### config.mk
export PLATFORM = ihp-sg13g2
export DESIGN_NAME = tictactoe_game_fsm
export DESIGN_NICKNAME = d
export VERILOG_FILES = /design/src/rtl/tictactoe_pkg.sv /design/src/rtl/win_line_detector.sv /design/src/rtl/tictactoe_game_fsm.sv
export SDC_FILE = /design/constraint.sdc
export NUM_CORES = 1
export LEC_CHECK = 0
export BUFFER_PORTS_ARGS = -buffer_cell sg13g2_buf_4
export CAP_MARGIN = 20
export CELL_PAD_IN_SITES_DETAIL_PLACEMENT = 1
export CELL_PAD_IN_SITES_GLOBAL_PLACEMENT = 1
export CORE_UTILIZATION = 30
export CTS_CLUSTER_SIZE = 8
export DETAILED_ROUTE_END_ITERATION = 16
export GPL_TIMING_DRIVEN = 0
export PLACE_DENSITY = 0.62
export SETUP_SLACK_MARGIN = 0.5
export SLEW_MARGIN = 20
export SYNTH_ARGS = -nofsm -noshare
export SYNTH_HDL_FRONTEND = slang
export SYNTH_HIERARCHICAL = 1
export SYNTH_SLANG_ARGS = --single-unit
### constraint.sdc
create_clock -name Clk -period 6.4 [get_ports Clk]
set_input_delay 0.32 -clock Clk [delete_from_list [all_inputs] [get_ports Clk]]
set_output_delay 0.32 -clock Clk [all_outputs]
set_load 0.01 [all_outputs]
### src/rtl/tictactoe_pkg.sv
// Shared types and constants for the tic-tac-toe game engine.
//   cell_t    : 2-bit cell code as seen on board_cells
//   state_t   : game FSM states
//   W_*       : winner output encodings
//   WIN_LINES : the 8 winning lines as three cell indices each, in line-id order
//   mark_of   : cell code written for the player whose turn it is
package tictactoe_pkg;

    typedef enum logic [1:0] {
        EMPTY  = 2'b00,
        CELL_X = 2'b01,
        CELL_O = 2'b10
    } cell_t;

    typedef enum logic [2:0] {
        ST_TURN,
        ST_PLACE,
        ST_CHECK,
        ST_WIN_X,
        ST_WIN_O,
        ST_DRAW
    } state_t;

    localparam logic [1:0] W_NONE = 2'b00;
    localparam logic [1:0] W_X    = 2'b01;
    localparam logic [1:0] W_O    = 2'b10;
    localparam logic [1:0] W_DRAW = 2'b11;

    // Line ids 0-2 rows, 3-5 columns, 6 main diagonal, 7 anti-diagonal.
    localparam logic [3:0] WIN_LINES [8][3] = '{
        '{4'd0, 4'd1, 4'd2},
        '{4'd3, 4'd4, 4'd5},
        '{4'd6, 4'd7, 4'd8},
        '{4'd0, 4'd3, 4'd6},
        '{4'd1, 4'd4, 4'd7},
        '{4'd2, 4'd5, 4'd8},
        '{4'd0, 4'd4, 4'd8},
        '{4'd2, 4'd4, 4'd6}
    };

    // turn = 0 means X to move, 1 means O to move.
    function automatic cell_t mark_of(input logic turn);
        return turn ? CELL_O : CELL_X;
    endfunction

endpackage

### src/rtl/win_line_detector.sv
// Combinational win detector.
//   board   in  9x2  cell i at board[i] (00 empty, 01 X, 10 O)
//   player  in  2    cell code to look for
//   found   out 1    some line is completely filled with player
//   line_id out 3    lowest-numbered completed line (0 when none)
module win_line_detector
    import tictactoe_pkg::*;
(
    input  logic [8:0][1:0] board,
    input  logic [1:0]      player,
    output logic            found,
    output logic [2:0]      line_id
);

    // Scan from the highest id down so the lowest completed line wins.
    always_comb begin
        found   = 1'b0;
        line_id = 3'd0;
        for (int l = 7; l >= 0; l--) begin
            if (board[WIN_LINES[l][0]] == player &&
                board[WIN_LINES[l][1]] == player &&
                board[WIN_LINES[l][2]] == player) begin
                found   = 1'b1;
                line_id = 3'(l);
            end
        end
    end

endmodule

### src/rtl/tictactoe_game_fsm.sv
// Tic-tac-toe game-state engine: board, turn order, per-turn timeout with
// auto-move, win/draw detection.
//   Clk          in   1   system clock
//   rst          in   1   asynchronous active-high reset
//   position     in   4   selected square 0..8, 9..15 invalid
//   playX/playO  in   1   move request levels (asynchronous)
//   new_game     in   1   restart request level (asynchronous)
//   board_cells  out  18  cell i at [2i+1:2i]
//   turn         out  1   0 X to move, 1 O to move
//   winner       out  2   00 none, 01 X, 10 O, 11 draw
//   game_over    out  1   game finished
//   win_line     out  3   winning line id
//   seconds_left out  4   remaining seconds of the current turn
//   move_count   out  4   cells filled
//   illegal_move out  1   one-cycle pulse on a rejected request
module tictactoe_game_fsm
    import tictactoe_pkg::*;
#(
    parameter int CLK_HZ       = 25_000_000,
    parameter int TURN_SECONDS = 15
) (
    input  logic        Clk,
    input  logic        rst,
    input  logic [3:0]  position,
    input  logic        playX,
    input  logic        playO,
    input  logic        new_game,
    output logic [17:0] board_cells,
    output logic        turn,
    output logic [1:0]  winner,
    output logic        game_over,
    output logic [2:0]  win_line,
    output logic [3:0]  seconds_left,
    output logic [3:0]  move_count,
    output logic        illegal_move
);

    localparam int             PW       = (CLK_HZ > 1) ? $clog2(CLK_HZ) : 1;
    localparam logic [PW-1:0]  PRE_MAX  = PW'(CLK_HZ - 1);
    localparam logic [3:0]     SEC_INIT = 4'(TURN_SECONDS);

    state_t          state, state_next;
    logic [8:0][1:0] board;
    logic [3:0]      place_idx;
    logic [3:0]      auto_idx;
    logic [PW-1:0]   prescaler;

    // [0],[1] form the synchroniser, [2] holds the previous synced level.
    logic [2:0] x_sync, o_sync, ng_sync;
    logic       req_x, req_o, req_ng;

    logic       mine_req, other_req, cell_free;
    logic       accept, reject, tick, timeout;
    cell_t      cell_code;
    logic       line_found;
    logic [2:0] line_id;

    always_ff @(posedge Clk or posedge rst) begin
        if (rst) begin
            x_sync  <= '0;
            o_sync  <= '0;
            ng_sync <= '0;
        end else begin
            x_sync  <= {x_sync[1:0], playX};
            o_sync  <= {o_sync[1:0], playO};
            ng_sync <= {ng_sync[1:0], new_game};
        end
    end

    assign req_x  = x_sync[1]  & ~x_sync[2];
    assign req_o  = o_sync[1]  & ~o_sync[2];
    assign req_ng = ng_sync[1] & ~ng_sync[2];

    // A request from the player not on turn is only an error when the player
    // on turn did not also request in the same cycle.
    assign mine_req  = turn ? req_o : req_x;
    assign other_req = turn ? req_x : req_o;
    assign cell_free = (position <= 4'd8) && (board[position] == EMPTY);
    assign accept    = (state == ST_TURN) && mine_req && cell_free;
    assign reject    = (mine_req && !cell_free) || (!mine_req && other_req);
    assign tick      = (prescaler == PRE_MAX);
    // An accepted player move in the tick cycle discards the timeout.
    assign timeout   = (state == ST_TURN) && !accept && tick && (seconds_left == 4'd1);
    assign cell_code = mark_of(turn);

    always_comb begin
        auto_idx = 4'd0;
        for (int i = 8; i >= 0; i--) begin
            if (board[i] == EMPTY) auto_idx = 4'(i);
        end
    end

    win_line_detector u_detect (
        .board   (board),
        .player  (cell_code),
        .found   (line_found),
        .line_id (line_id)
    );

    always_ff @(posedge Clk or posedge rst) begin
        if (rst) state <= ST_TURN;
        else     state <= state_next;
    end

    always_comb begin
        state_next = state;
        case (state)
            ST_TURN:  if (accept || timeout) state_next = ST_PLACE;
            ST_PLACE: state_next = ST_CHECK;
            ST_CHECK: begin
                if (line_found)               state_next = turn ? ST_WIN_O : ST_WIN_X;
                else if (move_count == 4'd9)  state_next = ST_DRAW;
                else                          state_next = ST_TURN;
            end
            ST_WIN_X, ST_WIN_O, ST_DRAW: if (req_ng) state_next = ST_TURN;
            default:  state_next = ST_TURN;
        endcase
    end

    always_comb begin
        winner    = W_NONE;
        game_over = 1'b0;
        case (state)
            ST_WIN_X: begin winner = W_X;    game_over = 1'b1; end
            ST_WIN_O: begin winner = W_O;    game_over = 1'b1; end
            ST_DRAW:  begin winner = W_DRAW; game_over = 1'b1; end
            default:  ;
        endcase
    end

    always_ff @(posedge Clk or posedge rst) begin
        if (rst) begin
            board        <= '0;
            turn         <= 1'b0;
            win_line     <= 3'd0;
            seconds_left <= SEC_INIT;
            move_count   <= 4'd0;
            illegal_move <= 1'b0;
            prescaler    <= '0;
            place_idx    <= 4'd0;
        end else begin
            illegal_move <= 1'b0;
            case (state)
                ST_TURN: begin
                    if (accept) begin
                        place_idx <= position;
                    end else begin
                        illegal_move <= reject;
                        prescaler    <= tick ? '0 : prescaler + 1'b1;
                        if (tick) begin
                            seconds_left <= seconds_left - 1'b1;
                            if (seconds_left == 4'd1) place_idx <= auto_idx;
                        end
                    end
                end
                ST_PLACE: begin
                    board[place_idx] <= cell_code;
                    move_count       <= move_count + 1'b1;
                end
                ST_CHECK: begin
                    if (line_found) begin
                        win_line <= line_id;
                    end else if (move_count != 4'd9) begin
                        turn         <= ~turn;
                        seconds_left <= SEC_INIT;
                        prescaler    <= '0;
                    end
                end
                default: begin
                    // Game over: everything frozen until a restart request.
                    if (req_ng) begin
                        board        <= '0;
                        turn         <= 1'b0;
                        win_line     <= 3'd0;
                        move_count   <= 4'd0;
                        seconds_left <= SEC_INIT;
                        prescaler    <= '0;
                    end
                end
            endcase
        end
    end

    assign board_cells = board;

endmodule

==> results.yml, run 1 <==
pwr:
  power_density_nw_per_um2: 202
  internal_power_mw: 1.33
  p_sw_share_pct: 28.8
  peakVddDrop_v: 0.00550
  clkPwrFrac_pct: 28.8
  p_leak_nw: 965
  seq_power_share_pct: 42.2
  fin_total_pwr_mw: 1.87
  switching_power_mw: 0.539
  p_comb_share_pct: 29.0
synthesis:
  syn_avg_cell_area_um2: 15.8
  ys_seq_area_share_pct: 46.1
  syn_inst: 484
  synth_top_cells_by_area: "dfrbpq_1, nand3_1, o21ai_1"
  syn_nets: 493
  yosysMostFrequentCell: "dfrbpq_1"
  yosys.area.top_type: "dfrbpq_1"
  syn_area_um2: 7660
  ys.flop_type: "dfrbpq_1"
  synth-seq-cells: 72
  yosys-top-cells-count: "dfrbpq_1, nand3_1, o21ai_1, nor2_1, nand2_1"
  yosys_warnings: 4
  synth_top_area_share_pct: 46.1
  yosys.cell_types.count: 35
cts:
  cts_sinks: 72
  numCtsBuffers: 17
  cts-htree-levels: 4
  cts_tree: "done"
  cts_setup_buffers: 0
  cts_resized: 0
  clk_latency_ns: 0.30
  clk_path_buf_depth: 2
  cts.clk_slew.worst_paths_ns: 0.03
  root_buffer: "buf_8"
  cts_hold_repair.buffers: 0
layout:
  syn_to_final_growth_pct: 21.4
  regArea_um2: 3530
  antenna_cells: 0
  drive_above_1_share_pct: 12.8
  nNetsFinal: 587
  fill_cells: 1756
  multi_input_area_um2: 3790
critical_path:
  slowest_delay_ns: 0.29
  crit_buf_inv: 7
  startpoint_type: "register"
  critPathCaptureType: "register"
  reg2reg_from: "turn"
  path_depth: 18
  cp_slowest_cell: "dfrbpq_1"
  ff2ff_path_depth: 18
  cp_max_fo: 8
  crit_path_frequent_cell: "buf_1"
  worstPathRequired_ns: 6.58
  crit_arrival_ns: 3.37
  setup.worst_path.class: "register to register"
  critical_path.startpoint: "turn"
  path_delay_family: "buffers and inverters"
  worstPathCellList: "inv_1, buf_16, buf_1, buf_8, buf_1, nand3_1, a22oi_1, o21ai_1, nand3b_1, or2_1, a21oi_1, o21ai_1, nor2_2, buf_2, buf_1, nand4_1, xor2_1, nor2_1"
timing:
  period_needed_ns: 3.19
  tightest_slew_ns: 0.428
  finalSetupTns_ns: 0
  slew_violations: 0
  slew_headroom_pct: 82.9
  hold_viol: 0
  setup_viol: 0
  fin_skew_ns: 0.00577
  rsz0062_at_grt: "false"
  max_freq_mhz: 313
  period_share_pct: 49.9
  drv_fanout: 1
run_status:
  violations: "max-fanout violations"
  outcome: "complete, but fails checks"
die:
  fp.dieH_um: 195
  die-area_um2: 37900
  io-pin-count: 43
  row_count: 41
  tapCellCount: 0
  initial_core_util_pct: 31.0
  core_area_um2: 24700
  dieWidth_um: 195
global_route:
  grt_first_pass_wirelength_mm: 27.9
  antenna_found_initial: 0
  gr-total-overflow: 0
  grt_pass1_vias: 4136
  grt_max_degree: 17
  grtUsageTotal_pct: 6.39
placed_design:
  io_buffer_count: 42
  gp_congestion: 0.497
  dpl.hpwl_mm: 13.3
routing:
  detail_route.first_pass.iterations: 4
  dr_total_vias: 3843
  wl_mm: 17.4
  ant_nets: 0
  vias_per_cell: 6.58
  drc: 0
  drt_iter0_markers: 250
  wl_per_cell_um: 29.8
worst_hold_path:
  min_path_type: "primary input to register"
  min_path_cells: 1
  min-delay-start: "playO"
flow_run:
  drv_cap: 0
==> power groups by stage <==
stage	combinational [mW]	clock, mW	sequential (mW)
final	0.543	0.541	0.790
after global routing	0.606	0.569	0.801
after detailed placement	0.544	0	0.796
after CTS	0.548	0.549	0.791
after global placement	0.511	0	0.800
after floorplan	0.341	0	0.783
==> placed cells by master, fill, tap and decap left out, types with 5 or more instances in the layout <==
cell type,n
xnor2_1,8
nor3_1,13
a22oi_1,10
nand3_1,59
and2_1,17
nand2_1,31
nor4_1,6
o21ai_1,51
nand2b_1,10
dfrbpq_1,72
a221oi_1,5
mux2_1,9
nor2_1,50
inv_1,23
buf_16,18
or3_1,8
or2_1,8
and3_1,5
buf_4,43
xor2_1,20
nand4_1,22
a21oi_1,10
buf_1,43
nor2b_1,16
==> routing by layer <==
metal	track usage (%)	wire, µm
Metal2	14.9	8760
Metal3	11.1	8530
Metal4	0.0232	140
Metal5	0	0
==> metrics by stage <==
stage                     cells  hold slack (ns)  instance area [µm²]  setup WS [ns]  utilization (%)
after global placement      526            0.186                 8270           3.73             33.5
after floorplan             484            0.184                 7660           4.31                -
after detailed placement    559            0.186                 8510           3.22             34.4
final                       584            0.108                 9300           3.21             37.7
after CTS                   584           0.0874                 9300           3.18             37.7
after global routing        584           0.0819                 9300           2.88             37.7
==> worst reg2reg max path, stage delays in order (launching register included) <==
cell and delay, ns:
dfrbpq_1 0.29, inv_1 0.18, buf_16 0.11, buf_1 0.16, buf_8 0.12, buf_1 0.16, nand3_1 0.08, a22oi_1 0.12
o21ai_1 0.14, nand3b_1 0.15, or2_1 0.17, a21oi_1 0.18, o21ai_1 0.29, nor2_2 0.23, buf_2 0.14, buf_1 0.19
nand4_1 0.17, xor2_1 0.13, nor2_1 0.06
==> logic make-up after synthesis <==
| logic type | count (synthesis) | synth area share, % |
|---|---|---|
| AOI/OAI and AO/OA | 80 | 10.3 |
| xor gates and xnor gates | 28 | 5.31 |
| buffers and inverters | 34 | 4.48 |
| DFF | 72 | 46.1 |
| muxes | 10 | 2.63 |
| and+or+nand+nor | 260 | 31.3 |
==> flip-flops by register name (all words and copies together) (netlist names) <==
name,cells
turn,1
illegal_move,1
state,3
seconds_left,4
move_count,4
place_idx,4
board_cells,18
win_line,3
x_sync,3
o_sync,3
ng_sync,3
prescaler,25
==> final cells by class <==
class	count	share of cell area, %
plain buffers	19	2.81
clock buffers	17	8.06
clock inverters	8	0.468
inverters	15	0.878
multi-input cells	378	40.7
flip-flops and latches	72	37.9
repair buffers	75	9.13
==> final timing paths <==
path | endpoint | slack [ns]
max | prescaler[13] | 3.21
min reg2reg | o_sync[1] | 0.19
min | o_sync[0] | 0.11
min in group asynchronous | place_idx[3] | 0.62
max reg2reg | prescaler[13] | 3.21
max in group asynchronous | prescaler[4] | 5.40
(Power assumes the default switching activity.)
==> run 2: changes to the inputs <==
==> constraint.sdc (replaced) <==
create_clock -name Clk -period 3.05 [get_ports Clk]
set_input_delay 0.1525 -clock Clk [delete_from_list [all_inputs] [get_ports Clk]]
set_output_delay 0.1525 -clock Clk [all_outputs]
set_load 0.01 [all_outputs]
==> run 2 against run 1 <==
The flow still finishes with violations (max-fanout violations). Die area unchanged. Sequential share of layout area decreased by 1.7 points. Combinational power increased by 140%. Cell count increased by 6.0%. Sequential cell count unchanged. Via count increased by 3.5%. Non-clock buffer count increased by 35. Core utilization increased by 1.8 points.
==> results.yml, run 2 (synthesis gave the netlist of run 1 again) <==
flow_run:
  drv_cap: 0
layout:
  top_register: "prescaler"
  nNetsFinal: 622
  fill_cells: 1752
  drive_above_1_share_pct: 14.1
  instances_no_fill: 619
  final_cell_mix: "dfrbpq_1, buf_1, nand3_1"
  antenna_cells: 0
  syn_to_final_growth_pct: 27.3
  final_common_cell: "dfrbpq_1"
  largest_register_ffs: 25
pwr:
  fin_total_pwr_mw: 4.12
  power_density_nw_per_um2: 422
  p_leak_nw: 938
  peakVddDrop_v: 0.0117
placed_design:
  dpl.hpwl_mm: 13.3
  dp.cells: 559
  gp_congestion: 0.497
  io_buffer_count: 42
global_route:
  gr-total-overflow: 0
  grt_max_degree: 17
  grt_first_pass_wirelength_mm: 28.5
  grtUsageTotal_pct: 6.50
  antenna_found_initial: 0
  grt_pass1_vias: 4233
timing:
  max_freq_mhz: 406
  drv_fanout: 1
  period_share_pct: 80.7
  finalSetupTns_ns: 0
  rsz0062_at_grt: "true"
  hold_viol: 0
  slew_headroom_pct: 84.2
  tightest_slew_ns: 0.397
  period_needed_ns: 2.46
  setup_viol: 0
  fin_skew_ns: 0.00580
  slew_violations: 0
cts:
  numCtsBuffers: 17
  cts.clk_slew.worst_paths_ns: 0.03
  cts_tree: "done"
  clk_latency_ns: 0.30
  clk_path_buf_depth: 2
  cts_sinks: 72
  root_buffer: "buf_8"
  cts-htree-levels: 4
routing:
  vias_per_cell: 6.42
  wl_mm: 18.0
  detail_route.first_pass.iterations: 4
  wl_metal4_um: 281
  wl_per_cell_um: 29.0
  drt_iter0_markers: 247
  dr_total_vias: 3977
  drc: 0
  wl_metal3_mm: 8.67
  ant_nets: 0
  drt-metal2-wl_mm: 9.02
critical_path:
  slowest_delay_ns: 0.22
  ff2ff_path_depth: 30
  worstPathRequired_ns: 3.22
  critPathCaptureType: "register"
  startpoint_type: "register"
  cp_max_fo: 8
  cp_slowest_cell: "dfrbpq_2"
  crit_buf_inv: 23
  r2r_slack_ns: 0.59
  r2r-end: "win_line[2]"
  worstSetupEndpoint: "win_line[2]"
  crit_arrival_ns: 2.63
  path_delay_family: "buffers and inverters"
  setup.worst_path.class: "register to register"
  critical_path.startpoint: "turn"
  reg2reg_from: "turn"
  crit_path_frequent_cell: "buf_1"
  path_depth: 30
die:
  io-pin-count: 43
  dieWidth_um: 195
  row_count: 41
  core_area_um2: 24700
  fp.dieH_um: 195
  initial_core_util_pct: 31.0
  die-area_um2: 37900
  tapCellCount: 0
run_status:
  violations: "max-fanout violations"
  outcome: "complete, but fails checks"
worst_hold_path:
  min-delay-start: "position[3]"
  min_path_type: "primary input to register"
run 2: changes by cell type in the layout (fill, tap and decap cells not counted), sizes merged:
cell         change
buf             +32
dlygate4sd3      +3
run 2: repair_timing:
item / 4_1_cts / 5_1_grt
hold endpoints to repair: 3 / 0
resized for setup: 8 / 15
pin swaps: 5 / 4
hold buffers: 3 / 0
setup buffers: 23 / 9
setup endpoints to repair: 30 / 28
run 2: worst min path at each step:
stage              endpoint  slack [ns]  depth (start not counted)
4_1_cts        place_idx[3]        0.04                          2
5_1_grt        place_idx[3]        0.03                          2
2_1_floorplan    ng_sync[1]        0.18                          0
6_report       place_idx[3]        0.05                          2
3_5_place_dp      o_sync[1]        0.19                          0
3_3_place_gp      x_sync[1]        0.19                          0
run 2: layer usage:
layer	track usage [%]	part of all wire [%]	vias to the layer above
Metal1	-	-	2051
Metal2	15.3	50	1870
Metal3	11.1	48	56
Metal4	0.0232	1.6	0
Metal5	0	0	-
run 2: layout make-up:
class	instances	area, µm²	share of cell area (%)
Sequential cell	72	3530	36.2
Buffer	19	283	2.91
Multi-Input combinational cell	378	3800	39.0
Clock inverter	8	43.5	0.447
Timing Repair Buffer	110	1250	12.8
Clock buffer	17	749	7.69
Inverter	15	87.1	0.894
run 2: worst register-to-register path, delay by kind of cell (launching register included):
kind,cells,stage delay [ns]
buf+inv,23,1.53
simple gates,4,0.37
flops,1,0.22
compound gates,2,0.11
xor+xnor,1,0.09
run 2: stage by stage:
stage / utilization (%) / setup WS (ns) / hold WS [ns] / area, µm²
3_3_place_gp: 33.5 / 0.382 / 0.186 / 8270
3_5_place_dp: 34.4 / -0.132 / 0.186 / 8510
5_1_grt: 39.5 / 0.380 / 0.0314 / 9740
4_1_cts: 38.6 / 0.547 / 0.0419 / 9540
6_report: 39.5 / 0.588 / 0.0530 / 9740
2_1_floorplan: - / 0.964 / 0.184 / 7660
run 2: where the power goes:
part / switching, mW / total, mW / internal [mW]
Sequential: 0.143 / 1.66 / 1.51
Combinational: 0.705 / 1.33 / 0.621
Clock: 0.339 / 1.13 / 0.792
Total: 1.19 / 4.12 / 2.93
==> run 3: changes to the inputs <==
--- a/config.mk
+++ b/config.mk
@@ -5,6 +5,7 @@
 export SDC_FILE = /design/constraint.sdc
 export NUM_CORES = 1
 export LEC_CHECK = 0
+export ABC_AREA = 1
 export BUFFER_PORTS_ARGS = -buffer_cell sg13g2_buf_4
 export CAP_MARGIN = 20
 export CELL_PAD_IN_SITES_DETAIL_PLACEMENT = 1
@@ -13,7 +14,7 @@
 export CTS_CLUSTER_SIZE = 8
 export DETAILED_ROUTE_END_ITERATION = 16
 export GPL_TIMING_DRIVEN = 0
-export PLACE_DENSITY = 0.62
+export PLACE_DENSITY = 0.66
 export SETUP_SLACK_MARGIN = 0.5
 export SLEW_MARGIN = 20
 export SYNTH_ARGS = -nofsm -noshare
==> constraint.sdc (replaced) <==
create_clock -name Clk -period 2 [get_ports Clk]
set_input_delay 0.1 -clock Clk [delete_from_list [all_inputs] [get_ports Clk]]
set_output_delay 0.1 -clock Clk [all_outputs]
set_load 0.01 [all_outputs]
==> run 3 against run 2 <==
The flow finishes with violations (max-fanout violations, negative setup slack). Cell count up 11%. Sequential share of layout area decreased by 1.4 points. Critical path depth shrank 8. Sequential cell count is the same. Routed wire length grew 3.8%. Count of clock-buffer cells in the layout unchanged. Total power increased by 81%. Design area is 4.0% higher. Critical endpoint is now state[2]. Largest cell class unchanged. Largest power group is now combinational cells. Highest routed layer is now Metal5.
==> results.yml, run 3 <==
timing:
  finalSetupTns_ns: -0.627
  tightest_slew_ns: 0.307
  hold_viol: 0
  period_needed_ns: 2.10
  max_freq_mhz: 475
  hold_ws_ns: 0.0128
  setup_viol: 21
  rsz0062_at_grt: "true"
  fin_skew_ns: 0.00453
  slew_violations: 0
  slew_headroom_pct: 87.8
  drv_fanout: 1
  period_share_pct: 105
  setup_slack_ns: -0.103
critical_path:
  setup.worst_path.class: "register to register"
  r2r_slack_ns: -0.10
  slowest_delay_ns: 0.23
  ff2ff_path_depth: 22
  startpoint_type: "register"
  reg2reg_from: "turn"
  cp_slowest_cell: "dfrbpq_2"
  worstPathCellList: "inv_4, buf_16, buf_16, xnor2_1, nand2_2, inv_2, nand3_1, nor2b_2, nand2_2, nand2b_2, buf_1, buf_1, buf_1, buf_1, buf_1, buf_1, buf_1, buf_1, buf_2, buf_8, a21oi_2, a21o_1"
  crit_path_frequent_cell: "buf_1"
  r2r-end: "state[2]"
  cp_max_fo: 8
  crit_arrival_ns: 2.29
  worstPathRequired_ns: 2.18
  critPathCaptureType: "register"
cts:
  cts_tree: "done"
  clk_latency_ns: 0.30
  cts_sinks: 72
  cts-htree-levels: 4
  root_buffer: "buf_8"
  numCtsBuffers: 17
  cts.clk_slew.worst_paths_ns: 0.03
  clk_path_buf_depth: 2
global_route:
  grt_pass1_vias: 4263
  grtUsageTotal_pct: 6.59
  grt_first_pass_wirelength_mm: 29.0
  grt_max_degree: 17
  gr-total-overflow: 0
  antenna_found_initial: 0
synthesis:
  ys.flop_type: "dfrbpq_1"
  yosys-top-cells-count: "nand2_1, dfrbpq_1, inv_1, nor2_1, o21ai_1"
  syn_area_um2: 7650
  ys_seq_area_share_pct: 46.1
  syn_inst: 549
  syn_nets: 558
  yosys.cell_types.count: 33
  syn_avg_cell_area_um2: 13.9
  yosys_warnings: 4
  yosys.area.top_type: "dfrbpq_1"
  synth_top_area_share_pct: 46.1
  synth-seq-cells: 72
  yosysMostFrequentCell: "nand2_1"
  synth_top_cells_by_area: "dfrbpq_1, nand2_1, o21ai_1"
layout:
  antenna_cells: 0
  fill_cells: 1774
  syn_to_final_growth_pct: 32.4
  drive_above_1_share_pct: 22.5
  final_common_cell: "nand2_1"
  instances_no_fill: 689
  post-route-util_pct: 41.0
  nNetsFinal: 692
  final_cell_mix: "nand2_1, inv_1, dfrbpq_1"
  fin_area_um2: 10100
  top_register: "prescaler"
  largest_register_ffs: 25
die:
  dieWidth_um: 195
  io-pin-count: 43
  initial_core_util_pct: 31.0
  die-area_um2: 37900
  row_count: 41
  core_area_um2: 24700
  fp.dieH_um: 195
  tapCellCount: 0
placed_design:
  gp_congestion: 0.480
  postPlaceCellArea_um2: 8480
  dpl.hpwl_mm: 13.7
  dp.cells: 612
  pre_cts_ws_ns: -0.769
  io_buffer_count: 42
routing:
  dr_total_vias: 4129
  ant_nets: 0
  drc: 0
  vias_per_cell: 5.99
  drt_iter0_markers: 212
  wl_per_cell_um: 27.1
  wl_mm: 18.6
  detail_route.first_pass.iterations: 4
pwr:
  p_leak_nw: 909
  power_density_nw_per_um2: 734
  peakVddDrop_v: 0.00433
  fin_total_pwr_mw: 7.44
flow_run:
  drv_cap: 0
worst_hold_path:
  min-delay-start: "position[3]"
  min_path_cells: 3
  min_path_type: "primary input to register"
  holdPathEnd: "place_idx[3]"
run_status:
  violations: "max-fanout violations, negative setup slack"
  outcome: "complete, but fails checks"
run 3: changes by cell type after synthesis, sizes merged, moves of 12 or more:
cell / previous run / this run
and2: 17 / 2
or3: 12 / 0
nand3: 59 / 37
a21oi: 10 / 29
nand4: 22 / 10
inv: 15 / 76
nand2: 31 / 123
xor2: 20 / 6
run 3: layout make-up:
class	count	area (µm²)	share of cell area [%]
clock inverters	8	43.5	0.430
multi-input cells	392	3720	36.7
clock buffers	17	749	7.39
flip-flops and latches	72	3530	34.8
plain buffers	9	191	1.88
inverters	76	454	4.47
repair buffers	115	1450	14.3
run 3: report_power, final:
group / internal (mW) / switching, mW / total (mW)
clock: 1.21 / 0.522 / 1.73
sequential: 2.36 / 0.204 / 2.57
combinational: 1.53 / 1.61 / 3.14
total: 5.10 / 2.34 / 7.44
run 3: routing by layer:
layer | vias to the layer above | track usage (%) | routed length (µm)
Metal2 | 1948 | 17.1 | 10500
Metal3 | 60 | 10.1 | 7880
Metal1 | 2119 | - | -
Metal4 | 2 | 0 | 264
Metal5 | - | 0 | 6
run 3: critical path: cells and delay by family, from the launching register on:
family,cells,cell delay (ns)
flops,1,0.23
simple gates,5,0.54
xor+xnor,1,0.10
compound gates,2,0.16
buf+inv,14,0.94
run 3: logic make-up (layout without fill, tap and decap cells):
group	count (synthesis)	count (layout)	share of synthesized area [%]
flip-flops	72	72	46.1
XOR/XNOR	23	23	4.36
AND/OR/NAND/NOR	281	281	31.0
buffers and inverters	85	225	7.49
AO/OA/AOI/OAI	88	88	11.1
run 3: worst max-delay path by stage:
stage | end | startpoint | depth (start not counted)
2_1_floorplan | prescaler[11] | turn | 19
3_3_place_gp | prescaler[11] | turn | 19
3_5_place_dp | prescaler[11] | turn | 20
4_1_cts | seconds_left[2] | turn | 22
5_1_grt | state[2] | turn | 21
6_report | state[2] | turn | 22
run 3: repair_timing:
action	4_1_cts	5_1_grt
endpoints found under the hold margin	3	0
resized for setup	45	18
hold buffers	3	0
pin swaps	9	8
setup endpoints to repair	55	56
setup buffers	31	18
